## src/rtl/string_print_engine.sv

```systemverilog
// print_string syscall engine: owns the data-memory port while walking a
// NUL-terminated string and streams its bytes to a console over valid/ready.
module string_print_engine #(
   parameter int unsigned MAX_LEN = 1024,
   parameter logic [31:0] MEM_LO  = 32'h7FFF_FBFC,
   parameter logic [31:0] MEM_HI  = 32'h7FFF_FFFF
) (
   input  logic        clk,
   input  logic        reset,
   input  logic        start,
   input  logic [31:0] str_addr,
   output logic        busy,
   output logic        done,
   output logic        error,
   input  logic [31:0] cpu_mem_addr,
   input  logic        cpu_mem_read,
   input  logic        cpu_mem_write,
   input  logic [31:0] cpu_write_data,
   input  logic [1:0]  cpu_size,
   output logic [31:0] cpu_read_data,
   output logic [31:0] mem_addr,
   output logic        mem_read,
   output logic        mem_write,
   output logic [31:0] mem_write_data,
   output logic [1:0]  mem_size,
   input  logic [31:0] mem_read_data,
   output logic [7:0]  char_data,
   output logic        char_valid,
   input  logic        char_ready
);

   typedef enum logic [1:0] {IDLE, FETCH, EMIT, FINISH} state_e;

   state_e      state_q;
   logic [31:0] ptr_q, count_q, word_q;
   logic        error_q;
   logic [32:0] ptr_d;
   logic [31:0] count_d;
   logic [7:0]  byte_sel;

   // One extra bit on the pointer increment so a wrap past 2^32 still trips MEM_HI.
   assign ptr_d    = {1'b0, ptr_q} + 33'd1;
   assign count_d  = count_q + 32'd1;
   assign byte_sel = word_q[{ptr_q[1:0], 3'b000} +: 8];

   always_ff @(posedge clk or posedge reset) begin
      if (reset) begin
         state_q <= IDLE;
         ptr_q   <= '0;
         count_q <= '0;
         word_q  <= '0;
         error_q <= 1'b0;
      end else begin
         case (state_q)
            IDLE: if (start) begin
               ptr_q   <= str_addr;
               count_q <= '0;
               if (str_addr < MEM_LO || str_addr > MEM_HI) begin
                  error_q <= 1'b1;
                  state_q <= FINISH;
               end else begin
                  error_q <= 1'b0;
                  state_q <= FETCH;
               end
            end
            FETCH: begin
               word_q  <= mem_read_data;
               state_q <= EMIT;
            end
            EMIT: if (byte_sel == 8'd0) begin
               state_q <= FINISH;
            end else if (char_ready) begin
               ptr_q   <= ptr_d[31:0];
               count_q <= count_d;
               if (count_d == 32'(MAX_LEN) || ptr_d > {1'b0, MEM_HI}) begin
                  error_q <= 1'b1;
                  state_q <= FINISH;
               end else if (ptr_q[1:0] == 2'd3) begin
                  state_q <= FETCH;
               end
            end
            FINISH: state_q <= IDLE;
            default: state_q <= IDLE;
         endcase
      end
   end

   assign busy          = (state_q != IDLE);
   assign done          = (state_q == FINISH);
   assign error         = error_q;
   assign char_valid    = (state_q == EMIT) && (byte_sel != 8'd0);
   assign char_data     = char_valid ? byte_sel : 8'd0;
   assign cpu_read_data = mem_read_data;

   // CPU owns the port only while idle; the engine issues word reads only.
   always_comb begin
      mem_addr       = cpu_mem_addr;
      mem_read       = cpu_mem_read;
      mem_write      = cpu_mem_write;
      mem_write_data = cpu_write_data;
      mem_size       = cpu_size;
      if (state_q != IDLE) begin
         mem_addr       = {ptr_q[31:2], 2'b00};
         mem_read       = (state_q == FETCH);
         mem_write      = 1'b0;
         mem_write_data = '0;
         mem_size       = 2'd0;
      end
   end

endmodule

```

## config.mk

```make
export PLATFORM = ihp-sg13g2
export DESIGN_NAME = string_print_engine
export DESIGN_NICKNAME = d
export VERILOG_FILES = /design/src/rtl/string_print_engine.sv
export SDC_FILE = /design/constraint.sdc
export NUM_CORES = 1
export LEC_CHECK = 0
export ABC_AREA = 1
export BUFFER_PORTS_ARGS = -buffer_cell sg13g2_buf_2
export CAP_MARGIN = 20
export CORE_MARGIN = 25
export CORE_UTILIZATION = 40
export DETAILED_ROUTE_END_ITERATION = 10
export PLACE_DENSITY_LB_ADDON = 0.15
export SKIP_LAST_GASP = 1
export SLEW_MARGIN = 20
export SYNTH_ARGS = -nofsm -noshare
export SYNTH_HDL_FRONTEND = slang
export SYNTH_SLANG_ARGS = --single-unit
export TNS_END_PERCENT = 5
```

## constraint.sdc

```tcl
create_clock -name clk -period 4 [get_ports clk]
set_input_delay 0.4 -clock clk [delete_from_list [all_inputs] [get_ports clk]]
set_output_delay 0.4 -clock clk [all_outputs]
set_load 0.02 [all_outputs]
```

==> metrics.cfg, run 1 <==
[outcome]
outcome = finished, violations left
violated_checks = fanout limit

[grt]
grt_start_max_net_pins = 17
number_of_global_route_vias_before_repair = 6190
track_usage_pct = 8.196
wire_length_of_the_first_global_routing_pass_mm = 43.63
antenna_found_initial = 0
globalRouteOverflowTotal = 0

[critical_path]
path_common_cell = nor3_2
crit_cells = 20
worstReg2RegStart = ptr_q[0]$_DFFE_PP0P_
cp.buffers_inverters = 0
crit_chain = nand2_2 -> nor3_2 -> nand4_1 -> nor3_2 -> nand4_1 -> nor3_2 -> nand4_1 -> nor3_2 -> nand3_1 -> nor3_2 -> nand3_1 -> nor3_2 -> nand3_1 -> nor3_2 -> nor2_2 -> nand3_1 -> nand2_1 -> nand2_2 -> nand2_2 -> nand2_2
register_to_register_path_depth = 20
required_ns = 4.18
worstSetupEndpoint = state_q[1]$_DFFE_PP0P_
crit_path_arrival_time_ns = 3.56
worst_setup_path_startpoint = ptr_q[0]$_DFFE_PP0P_
worstSetupStartpointType = flip-flop
critical_path.slowest_cell = dfrbpq_1
reg2reg_slack_ns = 0.63
crit_path_max_incr_delay_ns = 0.26
worst-setup-path-type = flip-flop to flip-flop
setup.worst_path.end_class = flip-flop
r2r-end = state_q[1]$_DFFE_PP0P_
cp_max_fo = 7
path_delay_family = simple AND/OR/NAND/NOR gates

[cells_and_area]
nNetsFinal = 1164
n_fill_cell = 1572
synthToLayoutAreaGrowth_pct = 26.22
multi_input_area_um2 = 5088
layout.cells.most_common = buf_2
antenna_cells_inserted = 0
drive_above_1_share_pct = 26.76
final_cell_mix = 247 x buf_2, 103 x nand2_1, 101 x inv_1
regArea_um2 = 4850
design_area_um2 = 13910

[die]
dieArea_um2 = 46660
io_count = 248
fp.coreArea_um2 = 26840
num_tap_cells = 0
die_x_um = 216
initial_core_util_pct = 41.07
dieHeight_um = 216
fp-row-count = 43

[min_path]
min_delay_path_depth = 2
hold_class = input port to flip-flop

[routing]
via_count = 5909
wire_per_inst_um = 27.88
firstDrtPassIters = 4
ant_nets = 0
drt_first_iter_violations = 322
routed_wirelength_mm = 28.97
route.detailed.drc = 0
via_to_cell_ratio = 5.687

[cts]
post_cts.repair.setup_buffers = 0
path_clk_slew_ns = 0.03
clk_root_buffer_cell = buf_8
cts_repair_resize_count = 0
cts-root-to-sink-buffers = 2
cts.hold.buffers_added = 0
clk_latency_ns = 0.30
htree_num_levels = 4
cts_tree = built
cts.sink_count = 99
cts_inserted_buffers = 17

[logic_synthesis]
synthDominantAreaCellType = dfrbpq_1
postSynthAreaPerCell_um2 = 14.22
synth_top_cell_area_share_pct = 44.00
netlist_area_um2 = 11020
syn-instance-count = 775
netlist_top_cells_area = dfrbpq_1 44%, nand2_1 6.8%, mux2_1 6.7%
sequential_share_of_the_synthesized_area_pct = 44.00
synth_seq_cells = 99
synthDistinctLibCells = 30
synth_warnings = 1
syn-num-nets = 911

[pwr]
peakVddDrop_uv = 6593
power_per_cell_area_nw_per_um2 = 331.4
leakage_nw = 889.1

[sta]
final.setup.worst_slack_ns = 0.6269
period_needed_ns = 3.373
finalClockSkew_ns = 0.004451
worst-slew-pin-transition_ns = 0.3900
final_max_tran_viols = 0
timing.setup.tns_ns = 0
hold_viol = 0
timing.slew.headroom_pct = 84.45
timing.fmax_mhz = 296.5
grt_setup_unrepaired = false
setup_viol = 0
post-route-period-util_pct = 84.33
drv_fanout = 1

[place]
pre_cts_slack_ns = 0.6950
place_congestion = 0.6183
place_hpwl_mm = 24.58
port_buffers = 247
place_area_um2 = 13090

[flow_run]
max_capacitance_violation_count = 0

## logic make-up after synthesis
logic type,count (synthesis),synth area share [%]
DFF,99,44.00
and+or+nand+nor,314,24.46
muxes,41,6.750
AOI/OAI and AO/OA,143,12.70
xor gates and xnor gates,17,2.239
buffers and inverters,161,9.845
## cell usage after synthesis
| cell type | instances |
|---|---|
| a21o_1 | 3 |
| xor2_1 | 2 |
| nand2b_1 | 11 |
| nor3_2 | 7 |
| and3_1 | 2 |
| buf_1 | 71 |
| xnor2_1 | 15 |
| nand4_1 | 22 |
| a22oi_1 | 27 |
| mux2_1 | 41 |
| dfrbpq_1 | 99 |
| nor3_1 | 19 |
| or4_1 | 1 |
| nor2b_1 | 45 |
| nor2b_2 | 1 |
| nor2_1 | 55 |
| a221oi_1 | 8 |
| nand3b_1 | 1 |
| nor2_2 | 2 |
| nand2_1 | 103 |
| nand2_2 | 4 |
| and2_1 | 3 |
| and4_1 | 2 |
| nor4_1 | 1 |
| inv_1 | 88 |
| buf_16 | 2 |
| o21ai_1 | 71 |
| or2_1 | 1 |
| nand3_1 | 34 |
| a21oi_1 | 34 |
## worst min-delay path by stage
stage,from,end
2_1_floorplan,word_q[17]$_DFFE_PP0P_,word_q[17]$_DFFE_PP0P_
3_3_place_gp,error$_DFFE_PP0P_,error$_DFFE_PP0P_
3_5_place_dp,error$_DFFE_PP0P_,error$_DFFE_PP0P_
4_1_cts,start,count_q[12]$_DFFE_PP0P_
5_1_grt,start,count_q[12]$_DFFE_PP0P_
6_report,start,count_q[12]$_DFFE_PP0P_
## routing by layer
metal | global-route usage (%) | wire, µm
Metal5 | 0 | 21
Metal2 | 19.48 | 15030
Metal4 | 0.08326 | 433
Metal3 | 13.79 | 13480
## stage by stage
stage / cells / hold slack (ns) / total power (W) / utilization [%]
detailed placement: 1009 / 0.2782 / 0.003724 / 48.78
global placement: 1009 / 0.2733 / 0.003723 / 48.78
CTS: 1039 / 0.2428 / 0.004651 / 51.84
floorplan: 775 / 0.2696 / 0.003114 / -
finish: 1039 / 0.2530 / 0.004610 / 51.84
global route: 1039 / 0.2405 / 0.004883 / 51.84
## state kept, by name, indices dropped and copies added, names as in the netlist
signal	flops
word_q	32
count_q	32
ptr_q	32
state_q	2
error	1
## power breakdown
| group | internal, W | total, W | switching [W] |
|---|---|---|---|
| sequential | 0.00180 | 0.00195 | 0.000147 |
| clock | 0.000609 | 0.000913 | 0.000304 |
| combinational | 0.000702 | 0.00175 | 0.00104 |
## worst reg2reg max path, stage by stage (launching register included)
cell,delay [ns]
dfrbpq_1,0.26
nand2_2,0.12
nor3_2,0.16
nand4_1,0.26
nor3_2,0.17
nand4_1,0.26
nor3_2,0.16
nand4_1,0.25
nor3_2,0.18
nand3_1,0.21
nor3_2,0.16
nand3_1,0.20
nor3_2,0.16
nand3_1,0.21
nor3_2,0.17
nor2_2,0.08
nand3_1,0.06
nand2_1,0.07
nand2_2,0.04
nand2_2,0.05
nand2_2,0.03
## layout make-up
cell class	count	area share (%)
Multi-Input combinational cell	515	36.57
Sequential cell	99	34.86
Timing Repair Buffer	307	19.24
Clock buffer	17	5.386
Inverter	88	3.443
Clock inverter	13	0.5086
No activity file was read; power rests on OpenSTA's default activity.
==> run 2: changes to the inputs <==
==> constraint.sdc (replaced) <==
create_clock -name clk -period 3.3 [get_ports clk]
set_input_delay 0.33 -clock clk [delete_from_list [all_inputs] [get_ports clk]]
set_output_delay 0.33 -clock clk [all_outputs]
set_load 0.02 [all_outputs]
==> metrics.cfg, run 2 (synthesized netlist as in run 1, its figures left out) <==
[grt]
track_usage_pct = 8.194
wire_length_of_the_first_global_routing_pass_mm = 43.55
antenna_found_initial = 0
globalRouteOverflowTotal = 0
grt_start_max_net_pins = 17
number_of_global_route_vias_before_repair = 6226

[flow_run]
max_capacitance_violation_count = 0

[sta]
hold_ws_ns = 0.1976
final.setup.worst_slack_ns = 0.2407
hold_viol = 0
period_needed_ns = 3.059
drv_fanout = 1
worst-slew-pin-transition_ns = 0.3892
finalClockSkew_ns = 0.004445
setup_viol = 0
post-route-period-util_pct = 92.71
timing.slew.headroom_pct = 84.48
timing.fmax_mhz = 326.9
final_max_tran_viols = 0

[cells_and_area]
synthToLayoutAreaGrowth_pct = 27.72
post_layout_nonfiller_instances = 1055
final_cell_mix = 250 x buf_2, 103 x nand2_1, 101 x inv_1
design_area_um2 = 14080
drive_above_1_share_pct = 27.20
layout.cells.most_common = buf_2
antenna_cells_inserted = 0
n_fill_cell = 1535
nNetsFinal = 1180
reg.largest.list = count_q: 32 flops, ptr_q: 32 flops, word_q: 32 flops

[min_path]
min_delay_path_depth = 2
timing.hold.worst_endpoint = count_q[12]$_DFFE_PP0P_
hold_class = input port to flip-flop
beginning_of_the_worst_hold_path = start

[critical_path]
worst-setup-path-type = flip-flop to flip-flop
path_common_cell = nor3_2
worstReg2RegStart = ptr_q[0]$_DFFE_PP0P_
crit_path_max_incr_delay_ns = 0.27
worstSetupStartpointType = flip-flop
crit_path_arrival_time_ns = 3.25
crit_chain = nand2_2 -> nor3_2 -> nand4_1 -> nor3_2 -> nand4_1 -> nor3_2 -> nand4_1 -> buf_2 -> nor3_2 -> nand3_1 -> nor3_2 -> nand3_1 -> nor3_2 -> nand3_1 -> buf_4 -> nor3_2 -> nor2_2 -> nand3_1 -> nand2_1 -> nand2_2 -> nand2_2 -> nand2_2
setup.worst_path.end_class = flip-flop
critical_path.slowest_cell = dfrbpq_1
required_ns = 3.49
register_to_register_path_depth = 22
cp_max_fo = 8
r2r-end = state_q[1]$_DFFE_PP0P_
reg2reg_slack_ns = 0.24

[routing]
route.detailed.drc = 0
ant_nets = 0
routed_wirelength_mm = 29.20
via_count = 5939
drt_first_iter_violations = 270
via_to_cell_ratio = 5.629
wire_per_inst_um = 27.68
firstDrtPassIters = 5

[die]
initial_core_util_pct = 41.07
die_x_um = 216
io_count = 248
num_tap_cells = 0
dieArea_um2 = 46660
fp-row-count = 43
fp.coreArea_um2 = 26840
dieHeight_um = 216

[place]
port_buffers = 247
place_hpwl_mm = 24.77
place_congestion = 0.6133
dp.cells = 1013
place_area_um2 = 13120
pre_cts_slack_ns = 0.08058

[cts]
clk_root_buffer_cell = buf_8
cts_inserted_buffers = 17
path_clk_slew_ns = 0.03
cts.hold.buffers_added = 0
htree_num_levels = 4
clk_latency_ns = 0.30
cts.sink_count = 99
cts-root-to-sink-buffers = 2
cts_tree = built

[pwr]
peakVddDrop_uv = 6972
power_per_cell_area_nw_per_um2 = 397.9
leakage_nw = 885.2

[outcome]
violated_checks = fanout limit
outcome = finished, violations left

run 2: metal layers:
metal	vias to the layer above	part of all wire [%]	track usage (%)	wire length (µm)
Metal1	3183	-	-	-
Metal2	2686	52	19.45	15100
Metal3	68	47	13.88	13710
Metal4	2	1.3	0	385
Metal5	-	0.024	0	7
run 2: worst max path at each step:
stage / start / endpoint / slack, ns
3_3_place_gp: ptr_q[0]$_DFFE_PP0P_ / state_q[1]$_DFFE_PP0P_ / 0.21
4_1_cts: ptr_q[0]$_DFFE_PP0P_ / state_q[1]$_DFFE_PP0P_ / 0.02
2_1_floorplan: ptr_q[1]$_DFFE_PP0P_ / state_q[1]$_DFFE_PP0P_ / 0.51
6_report: ptr_q[0]$_DFFE_PP0P_ / state_q[1]$_DFFE_PP0P_ / 0.24
5_1_grt: ptr_q[0]$_DFFE_PP0P_ / state_q[1]$_DFFE_PP0P_ / -0.05
3_5_place_dp: ptr_q[0]$_DFFE_PP0P_ / state_q[1]$_DFFE_PP0P_ / 0.08
run 2: area by class of cell:
type / instances / area [µm²] / area share (%)
flip-flops and latches: 99 / 4850 / 34.45
clock buffers: 17 / 749.3 / 5.323
multi-input cells: 515 / 5124 / 36.40
repair buffers: 323 / 2805 / 19.93
clock inverters: 13 / 70.76 / 0.5026
inverters: 88 / 479.0 / 3.403
run 2: critical path: cells and delay by family, from the launching register on:
family / cells / cell delay [ns]
buffers and inverters: 2 / 0.21
DFF: 1 / 0.27
and+or+nand+nor: 20 / 2.44
run 2: what timing repair did:
item	4_1_cts	5_1_grt
resized for setup	0	5
setup buffers	0	12
setup endpoints to repair	0	6
run 2: power breakdown:
| group | switching, W | internal, W |
|---|---|---|
| sequential | 0.000174 | 0.00219 |
| combinational | 0.00128 | 0.000853 |
| clock | 0.000373 | 0.000738 |
| total | 0.00182 | 0.00378 |
run 2: stage by stage:
step           util [%]   TNS, ns  power (W)
3_3_place_gp      48.90         0   0.004511
4_1_cts           51.95         0   0.005645
3_5_place_dp      48.90         0   0.004522
5_1_grt           52.45  -0.05831   0.005921
2_1_floorplan         -         0   0.003774
6_report          52.45         0   0.005601
==> run 3: changes to the inputs <==
--- a/config.mk
+++ b/config.mk
@@ -7,9 +7,11 @@
 export LEC_CHECK = 0
 export ABC_AREA = 1
 export BUFFER_PORTS_ARGS = -buffer_cell sg13g2_buf_2
-export CAP_MARGIN = 20
+export CAP_MARGIN = 0
+export CELL_PAD_IN_SITES_DETAIL_PLACEMENT = 0
+export CELL_PAD_IN_SITES_GLOBAL_PLACEMENT = 2
 export CORE_MARGIN = 25
-export CORE_UTILIZATION = 40
+export CORE_UTILIZATION = 31
 export DETAILED_ROUTE_END_ITERATION = 10
 export PLACE_DENSITY_LB_ADDON = 0.15
 export SKIP_LAST_GASP = 1
==> metrics.cfg, run 3 (synthesized netlist as in run 1, its figures left out) <==
[critical_path]
worst-setup-path-type = flip-flop to flip-flop
reg2reg_slack_ns = 0.37
crit_path_arrival_time_ns = 3.12
path_delay_family = simple AND/OR/NAND/NOR gates
critical_path.slowest_cell = dfrbpq_1
crit_chain = nand2_2 -> nor3_2 -> nand4_1 -> buf_2 -> nor3_2 -> nand4_1 -> nor3_2 -> nand4_1 -> buf_2 -> nor3_2 -> nand3_1 -> nor3_2 -> nand3_1 -> nor3_2 -> nand3_1 -> nor3_2 -> nor2_2 -> nand3_1 -> nand2_1 -> nand2_2 -> nand2_2 -> nand2_2
required_ns = 3.49
path_common_cell = nor3_2
cp_max_fo = 5
setup.worst_path.end_class = flip-flop
worstSetupStartpointType = flip-flop
crit_path_max_incr_delay_ns = 0.21
cp.buffers_inverters = 2

[cts]
clk_root_buffer_cell = buf_8
path_clk_slew_ns = 0.03
clk_latency_ns = 0.30
cts_inserted_buffers = 17
cts_tree = built
htree_num_levels = 4
cts.sink_count = 99
cts.hold.buffers_added = 0
cts-root-to-sink-buffers = 2

[routing]
metal3WireLength_mm = 15.43
top_signal_layer_used = Metal4
firstDrtPassIters = 4
wl_metal4_um = 307
route.layer.metal2.wl_mm = 15.04
via_count = 5910
route.detailed.drc = 0
via_to_cell_ratio = 5.586
drt_first_iter_violations = 172
routed_wirelength_mm = 30.78
ant_nets = 0
wire_per_inst_um = 29.09

[pwr]
power.net_switching_w = 0.001838
seq_power_share_pct = 41.9
peakVddDrop_uv = 5850
power_per_cell_area_nw_per_um2 = 399.6
leakage_nw = 1358
clock_power_share_pct = 19.9
internal_power_w = 0.003788
switching_share_pct = 32.66
power_frac_comb_pct = 38.2

[cells_and_area]
synthToLayoutAreaGrowth_pct = 27.74
nNetsFinal = 1183
final_cell_mix = 251 x buf_2, 103 x nand2_1, 101 x inv_1
regArea_um2 = 4850
layout.cells.most_common = buf_2
reg.largest.list = count_q: 32 flops, ptr_q: 32 flops, word_q: 32 flops
antenna_cells_inserted = 0
n_fill_cell = 2270
drive_above_1_share_pct = 26.94
multi_input_area_um2 = 5109
finish.utilization_pct = 40.50

[min_path]
hold_class = input port to flip-flop

[sta]
setup_viol = 0
hold_viol = 0
period_needed_ns = 2.932
finalClockSkew_ns = 0.006003
timing.fmax_mhz = 341.1
worst-slew-pin-transition_ns = 0.3255
final_max_tran_viols = 0
post-route-period-util_pct = 88.84
hold_ws_ns = 0.1839
timing.slew.headroom_pct = 87.02
drv_fanout = 1

[grt]
antenna_found_initial = 0
track_usage_pct = 7.048
grt_start_max_net_pins = 17
globalRouteOverflowTotal = 0
number_of_global_route_vias_before_repair = 6287
wire_length_of_the_first_global_routing_pass_mm = 45.53

[place]
port_buffers = 247
place_congestion = 0.6144
place_hpwl_mm = 26.08

[outcome]
violated_checks = fanout limit
outcome = finished, violations left

[die]
dieHeight_um = 238.6
fp-row-count = 49
fp.coreArea_um2 = 34760
die_x_um = 238.6
dieArea_um2 = 56910
num_tap_cells = 0
io_count = 248
initial_core_util_pct = 31.71

[flow_run]
max_capacitance_violation_count = 0

-- run 3: cell types whose count changed in the layout (fill, tap and decap cells not counted) --
cell / change
nor3_2: -2
nor3_1: +2
buf_4: -1
buf_2: +1
buf_1: +3
-- run 3: path summary, 6_finish.rpt --
check / from / endpoint / cells after the start
max reg2reg: ptr_q[1]$_DFFE_PP0P_ / state_q[1]$_DFFE_PP0P_ / 22
max: ptr_q[1]$_DFFE_PP0P_ / state_q[1]$_DFFE_PP0P_ / 22
max in group asynchronous: reset / ptr_q[26]$_DFFE_PP0P_ / 5
min: start / count_q[12]$_DFFE_PP0P_ / 2
min in group asynchronous: reset / count_q[0]$_DFFE_PP0P_ / 2
min reg2reg: word_q[24]$_DFFE_PP0P_ / word_q[24]$_DFFE_PP0P_ / 2
-- run 3: layout make-up --
class | count | area share (%)
multi-input cells | 515 | 36.29
clock buffers | 17 | 5.322
repair buffers | 326 | 20.04
flip-flops and latches | 99 | 34.45
inverters | 88 | 3.402
clock inverters | 13 | 0.5026
-- run 3: per-stage QoR --
step           setup slack [ns]  cell area (µm²)   TNS, ns  std cells  power (W)
6_report                 0.3684            14080         0       1058   0.005627
5_1_grt                -0.01926            14080  -0.03426       1058   0.005986
4_1_cts                  0.1288            13990         0       1049   0.005699
3_5_place_dp             0.1567            13170         0       1019   0.004561
3_3_place_gp             0.1816            13170         0       1019   0.004579
2_1_floorplan            0.5083            11020         0        775   0.003774
-- run 3: per-layer routing --
layer | vias up | track usage, %
Metal5 | - | 0
Metal4 | 0 | 0
Metal3 | 51 | 12.74
Metal2 | 2675 | 15.70
Metal1 | 3184 | -
-- run 3: power by group through the flow --
stage	Clock, W	Combinational, W	Sequential [W]
global placement	0	0.00219	0.00239
detailed placement	0	0.00218	0.00238
floorplan	0	0.00146	0.00232
CTS	0.00114	0.00219	0.00237
finish	0.00112	0.00215	0.00236
global route	0.00119	0.00239	0.00240
-- run 3: repair_timing --
| item | in CTS | in global routing |
|---|---|---|
| setup endpoints to repair | 0 | 6 |
| setup buffers | 0 | 9 |
| resized for setup | 0 | 3 |
| endpoints found under the hold margin | 0 | 0 |
